<file path="src/rtl/div_const_pkg.sv">
// Shared definitions for the constant-divisor pipeline: width helpers and the
// payload carried from stage to stage.
package div_const_pkg;

   localparam int MAX_W = 64;

   typedef struct packed {
      logic             valid;
      logic [MAX_W-1:0] rem;
      logic [MAX_W-1:0] dvd;
      logic [MAX_W-1:0] quo;
   } div_pl_t;

   localparam int PL_W = $bits(div_pl_t);

   function automatic int clog2(input longint unsigned v);
      int              n;
      longint unsigned one;
      n   = 0;
      one = 1;
      for (int i = 0; i < MAX_W; i++)
         if ((one << i) < v) n = i + 1;
      return n;
   endfunction

   function automatic int flog2(input longint unsigned v);
      int n;
      n = 0;
      for (int i = 0; i < MAX_W; i++)
         if ((v >> i) != 0) n = i;
      return n;
   endfunction

   function automatic int qw_of(input int width, input longint unsigned divisor);
      return width - flog2(divisor);
   endfunction

   function automatic int rw_of(input longint unsigned divisor);
      return clog2(divisor);
   endfunction

endpackage

</file>
<file path="src/rtl/div_const_stage.sv">
// One pipeline slice: C restoring-division steps on the incoming payload,
// captured in a register that advances only on the global enable.
module div_const_stage
   import div_const_pkg::*;
#(
   parameter int              WIDTH   = 32,
   parameter int              C       = 16,
   parameter longint unsigned DIVISOR = 5
) (
   input  logic            clk,
   input  logic            rst_n,
   input  logic            i_en,
   input  logic [PL_W-1:0] i_pl,
   output logic [PL_W-1:0] o_pl
);

   localparam logic [MAX_W-1:0] D = MAX_W'(DIVISOR);

   div_pl_t w_in;
   div_pl_t w_nxt;
   div_pl_t r_pl;
   logic    w_bit;

   assign w_in = div_pl_t'(i_pl);

   // Remainder stays below DIVISOR, so 2r+1 never overflows MAX_W bits.
   always_comb begin
      w_nxt = w_in;
      w_bit = 1'b0;
      for (int k = 0; k < C; k++) begin
         w_nxt.rem = {w_nxt.rem[MAX_W-2:0], w_nxt.dvd[WIDTH-1]};
         w_nxt.dvd = w_nxt.dvd << 1;
         w_bit     = (w_nxt.rem >= D);
         if (w_bit) w_nxt.rem = w_nxt.rem - D;
         w_nxt.quo = {w_nxt.quo[MAX_W-2:0], w_bit};
      end
   end

   // Stage register boundary
   always_ff @(posedge clk) begin
      if (!rst_n)    r_pl <= '0;
      else if (i_en) r_pl <= w_nxt;
   end

   assign o_pl = r_pl;

endmodule

</file>
<file path="src/rtl/div_const_pipe.sv">
// Pipelined unsigned divide by a constant, STAGES slices of WIDTH/STAGES bits.
// Define DIV_CONST_REM_EN to expose the final remainder on out_r.
module div_const_pipe
   import div_const_pkg::*;
#(
   parameter int              WIDTH   = 32,
   parameter longint unsigned DIVISOR = 5,
   parameter int              STAGES  = 2,
   localparam int             QW      = qw_of(WIDTH, DIVISOR),
   localparam int             RW      = rw_of(DIVISOR)
) (
   input  logic             clk,
   input  logic             rst_n,
   input  logic             in_valid,
   output logic             in_ready,
   input  logic [WIDTH-1:0] in_x,
   output logic             out_valid,
   input  logic             out_ready,
   output logic [QW-1:0]    out_q
`ifdef DIV_CONST_REM_EN
   ,
   output logic [RW-1:0]    out_r
`endif
);

   localparam longint unsigned MAX_DIV = (64'd1 << WIDTH) - 64'd1;
   localparam bit ILLEGAL = (WIDTH < 2) || (WIDTH > MAX_W - 1) ||
                            (STAGES < 1) || (STAGES > WIDTH) ||
                            ((STAGES >= 1) ? ((WIDTH % STAGES) != 0) : 1'b1) ||
                            (DIVISOR < 2) || (DIVISOR > MAX_DIV);

   logic [PL_W-1:0] w_pl [0:STAGES];
   div_pl_t         w_head;
   div_pl_t         w_tail;
   logic            w_en;

   // A stalled result freezes every slice, so bubbles are never squeezed out.
   assign w_en     = !out_valid || out_ready;
   assign in_ready = w_en;

   always_comb begin
      w_head       = '0;
      w_head.valid = in_valid;
      w_head.dvd   = MAX_W'(in_x);
   end

   assign w_pl[0] = w_head;

   if (ILLEGAL) begin : g_bad
      $error("div_const_pipe: illegal WIDTH/DIVISOR/STAGES combination");
   end else begin : g_pipe
      for (genvar s = 0; s < STAGES; s++) begin : g_stage
         div_const_stage #(
            .WIDTH   (WIDTH),
            .C       (WIDTH / STAGES),
            .DIVISOR (DIVISOR)
         ) u_stage (
            .clk   (clk),
            .rst_n (rst_n),
            .i_en  (w_en),
            .i_pl  (w_pl[s]),
            .o_pl  (w_pl[s+1])
         );
      end
   end

   // Last slice register doubles as the output register
   assign w_tail    = div_pl_t'(w_pl[STAGES]);
   assign out_valid = w_tail.valid;
   assign out_q     = w_tail.quo[QW-1:0];
`ifdef DIV_CONST_REM_EN
   assign out_r     = w_tail.rem[RW-1:0];
`endif

endmodule

</file>
<file path="config.mk">
export PLATFORM = ihp-sg13g2
export DESIGN_NAME = div_const_pipe
export DESIGN_NICKNAME = d
export VERILOG_FILES = /design/src/rtl/div_const_pkg.sv /design/src/rtl/div_const_stage.sv /design/src/rtl/div_const_pipe.sv
export SDC_FILE = /design/constraint.sdc
export NUM_CORES = 2
export LEC_CHECK = 0
export ABC_AREA = 0
export BUFFER_PORTS_ARGS = -buffer_cell sg13g2_buf_4
export CORE_MARGIN = 20
export CORE_UTILIZATION = 55
export DETAILED_ROUTE_END_ITERATION = 10
export GPL_TIMING_DRIVEN = 0
export PLACE_DENSITY = 0.81
export SETUP_SLACK_MARGIN = 0.5
export SLEW_MARGIN = 20
export SYNTH_ARGS = -nofsm -noshare
export SYNTH_HDL_FRONTEND = slang
export SYNTH_SLANG_ARGS = --single-unit
</file>
<file path="constraint.sdc">
create_clock -name clk -period 9.6 [get_ports clk]
set_input_delay 0.96 -clock clk [delete_from_list [all_inputs] [get_ports clk]]
set_output_delay 0.96 -clock clk [all_outputs]
set_load 0.02 [all_outputs]
</file>
==> Yosys cells after proc, flatten, opt, wreduce, memory -nomap -nowiden <==
Index checks and enable logic that the tools add are counted.
{ "totals": {"regBits": 125, "output_inout_bits": 32} }
{ "op_classes": {"add_sub_neg": 31, "magnitude_cmp": 32, "mux": 31, "reduce_logical": 2} }
{ "ops": {"columns": ["operator", "n"], "rows": [
  ["greater-or-equal comparator 64 x 3 -> 1 bit, second input constant", 31],
  ["two-way mux 63 bit", 31],
  ["subtractor 63 x 3 -> 63 bit, second input constant", 30],
  ["subtractor 1 x 3 -> 4 bit, second input constant", 1],
  ["greater-or-equal comparator 1 x 3 -> 1 bit, second input constant", 1],
  ["logical NOT 1 bit", 1],
  ["logical OR 1 bit", 1]
]} }

==> Depth between registers and ports, before layout <==
{ "depth": {"depth_word": 32, "ltp_mapped": 48, "ltp_nobuf": 31} }

==> Cells and area by module <==
Synthesis repeated with hierarchy kept, for this count alone.
{ "hier_totals": {"hier_cells": 16432, "hier_area_um2": 175744.9} }
{ "by_module_without_submodules": {"columns": ["module", "instances", "cells_per_inst", "area_each_um2"], "rows": [
  ["div_const_stage", 2, 8215, 87864.3],
  ["div_const_pipe", 1, 2, 16.3]
]} }

==> Worst setup path before layout <==
OpenSTA, ideal clock, no wires.
{ "synth_timing": {"path_kind": "register -> register", "from": "register g_pipe.g_stage[0].u_stage.r_pl (netlist bit g_pipe.g_stage[0].u_stage.o_pl[94])", "to": "register g_pipe.g_stage[1].u_stage.r_pl (netlist bit g_pipe.g_stage[1].u_stage.o_pl[1])", "setup_ps": 126, "t_arrival_ps": 5250, "t_required_ps": 9474, "path_slack_ps": 4224, "stages_incl_launch_ff": 44, "n_path_buf": 13, "period_less_slack_ps": 5376, "path_cell_list": "dfrbpq_1 -> buf_8 -> buf_8 -> buf_8 -> and3_1 -> a21o_1 -> a221oi_1 -> nand2_1 -> buf_2 -> a21o_1 -> buf_2 -> or4_1 -> a21o_1 -> and4_1 -> buf_2 -> a21oi_1 -> a21oi_1 -> nor4_2 -> (+8 left out) -> and4_1 -> buf_2 -> a21oi_2 -> nor2_2 -> mux2_1 -> or3_1 -> a221oi_1 -> buf_2 -> and2_1 -> buf_8 -> o21ai_1 -> a221oi_1 -> and2_1 -> buf_8 -> nand2_2 -> a221oi_1 -> a21o_1 -> a21oi_2"} }
{ "synth_via": {"elab_chain_cells": 27} }
{ "synth_rtl": {"columns": ["item", "line_no", "source"], "rows": [
  ["start, declared", "div_const_stage.sv:21", "div_pl_t r_pl;"],
  ["start signal, assigned", "div_const_stage.sv:42", "else if (i_en) r_pl <= w_nxt;"],
  ["subtractor 63 x 3 -> 63 bit / greater-or-equal comparator 64 x 3 -> 1 bit (equally long branches)", "div_const_stage.sv:34, div_const_stage.sv:33", null],
  ["two-way mux 63 bit (*)", "div_const_stage.sv:34", "if (w_bit) w_nxt.rem = w_nxt.rem - D;"],
  ["subtractor 63 x 3 -> 63 bit / greater-or-equal comparator 64 x 3 -> 1 bit (equally long branches)", "div_const_stage.sv:34, div_const_stage.sv:33", null],
  ["two-way mux 63 bit (*)", "div_const_stage.sv:34", null],
  ["subtractor 63 x 3 -> 63 bit / greater-or-equal comparator 64 x 3 -> 1 bit (equally long branches)", "div_const_stage.sv:34, div_const_stage.sv:33", null],
  ["two-way mux 63 bit (*)", "div_const_stage.sv:34", null],
  ["subtractor 63 x 3 -> 63 bit / greater-or-equal comparator 64 x 3 -> 1 bit (equally long branches)", "div_const_stage.sv:34, div_const_stage.sv:33", null],
  ["two-way mux 63 bit (*)", "div_const_stage.sv:34", null],
  ["(+11 left out)", null, null],
  ["two-way mux 63 bit (*)", "div_const_stage.sv:34", null],
  ["subtractor 63 x 3 -> 63 bit / greater-or-equal comparator 64 x 3 -> 1 bit (equally long branches)", "div_const_stage.sv:34, div_const_stage.sv:33", null],
  ["two-way mux 63 bit (*)", "div_const_stage.sv:34", null],
  ["subtractor 63 x 3 -> 63 bit / greater-or-equal comparator 64 x 3 -> 1 bit (equally long branches)", "div_const_stage.sv:34, div_const_stage.sv:33", null],
  ["two-way mux 63 bit (*)", "div_const_stage.sv:34", null],
  ["subtractor 63 x 3 -> 63 bit / greater-or-equal comparator 64 x 3 -> 1 bit (equally long branches)", "div_const_stage.sv:34, div_const_stage.sv:33", null],
  ["two-way mux 63 bit (*)", "div_const_stage.sv:34", null],
  ["greater-or-equal comparator 64 x 3 -> 1 bit (*)", "div_const_stage.sv:33", "w_bit = (w_nxt.rem >= D);"],
  ["end signal, assigned", "div_const_stage.sv:42", null],
  ["end, declared", "div_const_stage.sv:21", null]
]} }
Mark *: on every way between the ends. The rest lies on a longest branch, timed or not.
A chain may end at the register's enable or synchronous reset.

==> Worst setup path in the final report <==
Ends and elaborated chain as after synthesis.

==> impl_metrics.py <==
metrics = {
    "cts": {
        "numClockSinks": 65,
        "cts_buffer_depth": 2,
        "ctsHoldBuffers": 0,
        "clk_pin_slew_ps": 30,
        "cts-root-buf": "buf_8",
        "cts_buffers": 17,
        "clk_latency_ps": 300,
        "htreeDepth": 4,
        "cts_tree": "built",
        "post_cts.repair.setup_buffers": 0,
        "cts.repair.resized": 0,
    },
    "synth": {
        "synth.area.top_cells": "dfrbpq_1 18%, nand2_1 8.2%, a21oi_1 7.7%",
        "ys_seq_area_share_pct": 18.1,
        "synthFlopType": "dfrbpq_1",
        "yosys_register_bits": 65,
        "synth_top_area_share_pct": 18.1,
        "synth_cell_type_count": 40,
        "synth.most_common_cell": "nand2_1",
        "avgSynthCellArea_um2": 11.4,
        "synth.largest_area_cell": "dfrbpq_1",
        "syn_area_um2": 17600,
        "synth_common_cells": "198 x nand2_1, 179 x nor2_1, 149 x a21oi_1",
        "yosysWarnings": 1,
        "synthCells": 1543,
    },
    "critical_path": {
        "cp_slowest_cell": "nor4_2",
        "rrSetupSlack_ps": 1620,
        "worstPathMaxFanout": 8,
        "crit_type": "flip-flop to flip-flop",
        "critical_path_arrival_ps": 8150,
        "path_buf_inv": 21,
        "start_kind": "flip-flop",
        "crit_cells": 51,
        "crit_family": "buffers and inverters",
        "required_ps": 9770,
        "crit_top_cell": "buf_1",
        "critPathMaxStageDelay_ps": 310,
        "crit_path_end": "g_pipe.g_stage[1].u_stage.o_pl[1]",
        "r2r-end": "g_pipe.g_stage[1].u_stage.o_pl[1]",
        "rr_startpoint": "g_pipe.g_stage[0].u_stage.o_pl[94]",
        "end_kind": "flip-flop",
        "worstSetupStartpoint": "g_pipe.g_stage[0].u_stage.o_pl[94]",
        "r2r.worst_path.cells": 51,
    },
    "layout": {
        "ff_latch_area_um2": 3180,
        "design_area_um2": 20300,
        "diodes": 0,
        "drive_above_1_share_pct": 9.68,
        "instances_no_fill": 1787,
        "multi_input_area_um2": 12500,
        "fill_cells": 1706,
        "largest_reg_flops": 65,
        "final_nets": 1810,
        "area_delta_synth_final_pct": 15.6,
    },
    "drt": {
        "ant_nets": 0,
        "drt_iter0_drc": 1058,
        "first_pass_iters": 5,
        "vias": 12100,
        "drc": 0,
        "wirelength_um": 45400,
        "vias_per_cell": 6.74,
        "wire_per_inst_um": 25.4,
    },
    "placement": {
        "place_inst": 1755,
        "placedInstanceArea_um2": 19500,
        "portBuffers": 52,
        "dpl.hpwl_um": 36400,
        "place.gp.congestion": 0.525,
    },
    "flow_run": {
        "maxCapViolCount": 0,
    },
    "die": {
        "die_w_um": 219,
        "die_h_um": 219,
        "rows": 46,
        "core_area_um2": 31000,
        "boundaryPins": 68,
        "dieArea_um2": 47900,
        "taps": 0,
        "initial_utilization_pct": 56.6,
    },
    "global_routing": {
        "first_global_vias": 11400,
        "grt_max_degree": 17,
        "antenna_found_initial": 0,
        "grt_usage_pct": 12.4,
        "grt_pass1_wl_um": 72100,
        "overflow": 0,
    },
    "timing": {
        "tns_ps": 0,
        "max_freq_mhz": 125,
        "setup_violations": 0,
        "slew_headroom_pct": 82.8,
        "min_period_ps": 7980,
        "final_max_slew_viol_count": 0,
        "skew_ps": 10.2,
        "hold_viol": 0,
        "fin_crit_sh_pct": 83.1,
        "rsz0062_at_grt": "false",
        "drv_fanout": 1,
        "tightest_slew_ps": 432,
    },
    "power_and_ir_drop": {
        "power_density_nw_per_um2": 165,
        "ir_worst_vdd_mv": 5.78,
        "total_leakage_power_uw": 0.781,
    },
    "status": {
        "outcome": "finished, violations left",
        "failed_checks": "fanout limit",
    },
    "min_path": {
        "hold_path.class": "flip-flop to flip-flop",
    },
}
## final cells by class
| cell class | instances | share of cell area [%] |
|---|---|---|
| Buffer | 165 | 8.05 |
| Clock buffer | 17 | 3.69 |
| Clock inverter | 15 | 0.402 |
| Inverter | 39 | 1.05 |
| Multi-Input combinational cell | 1273 | 61.7 |
| Sequential cell | 65 | 15.7 |
| Tie cell | 65 | 2.32 |
| Timing Repair Buffer | 148 | 7.14 |
## cells in the final DEF, fill, tap and decap left out, types with 6 or more instances in the layout
cell type,count
and3_1,11
xnor2_1,29
buf_2,34
nor2_1,179
and2_1,39
nand4_1,26
or4_1,8
buf_16,16
nor4_2,7
a21o_1,36
or2_1,23
a221oi_1,64
nand2_1,198
nand2b_1,38
nor2b_1,31
and4_1,9
nor3_1,58
inv_1,53
dfrbpq_1,65
xor2_1,6
buf_4,68
or3_1,12
nor4_1,21
tiehi,65
a22oi_1,40
o21ai_1,140
buf_1,195
a21oi_1,149
buf_8,17
mux2_1,38
nand3_1,57
a21oi_2,8
nand3b_1,23
## worst min-delay path by stage
stage / start / end / depth (start not counted)
4_1_cts: g_pipe.g_stage[0].u_stage.o_pl[0] / g_pipe.g_stage[0].u_stage.o_pl[0] / 2
2_1_floorplan: g_pipe.g_stage[0].u_stage.o_pl[0] / g_pipe.g_stage[0].u_stage.o_pl[0] / 2
3_5_place_dp: g_pipe.g_stage[0].u_stage.o_pl[0] / g_pipe.g_stage[0].u_stage.o_pl[0] / 2
6_report: g_pipe.g_stage[0].u_stage.o_pl[0] / g_pipe.g_stage[0].u_stage.o_pl[0] / 2
3_3_place_gp: g_pipe.g_stage[0].u_stage.o_pl[0] / g_pipe.g_stage[0].u_stage.o_pl[0] / 2
5_1_grt: g_pipe.g_stage[0].u_stage.o_pl[3] / g_pipe.g_stage[1].u_stage.o_pl[19] / 2
## power by group
part | internal, uW | switching (uW)
clock network | 254 | 109
logic | 1010 | 1540
registers | 422 | 18.5
## logic make-up (layout without fill, tap and decap cells)
kind of cell    count (synthesis)  after routing  synth area share, %
mux                            39             39                 4.14
other cells                     1             65               0.0413
simple gates                  760            760                 38.2
flops                          65             65                 18.1
buf+inv                       204            384                 10.5
xor+xnor                       35             35                 2.89
compound gates                439            439                 26.1
## layer usage
| layer | vias to the layer above | GRT usage (%) | routed length [um] |
|---|---|---|---|
| Metal4 | 15 | 1.06 | 3950 |
| Metal1 | 5913 | - | - |
| Metal3 | 662 | 19.1 | 19800 |
| Metal5 | - | 0 | 87 |
| Metal2 | 5462 | 31.0 | 21600 |
## through the flow
stage / setup slack (ps) / util [%] / hold WS [ps] / total power, uW
after global placement: 3080 / 60.6 / 286 / 2820
after CTS: 1850 / 65.5 / 297 / 3290
after floorplan: 4220 / - / 273 / 2350
final: 1620 / 65.5 / 294 / 3350
after detailed placement: 1900 / 62.8 / 290 / 2910
after global routing: 1070 / 65.5 / 310 / 3600
## worst min-delay path, cell delays in order, from the launching register on
cell and delay [ps]:
dfrbpq_1 170, nand2_1 30, a21oi_1 50
Note: power is estimated with default switching activity, not from simulation.
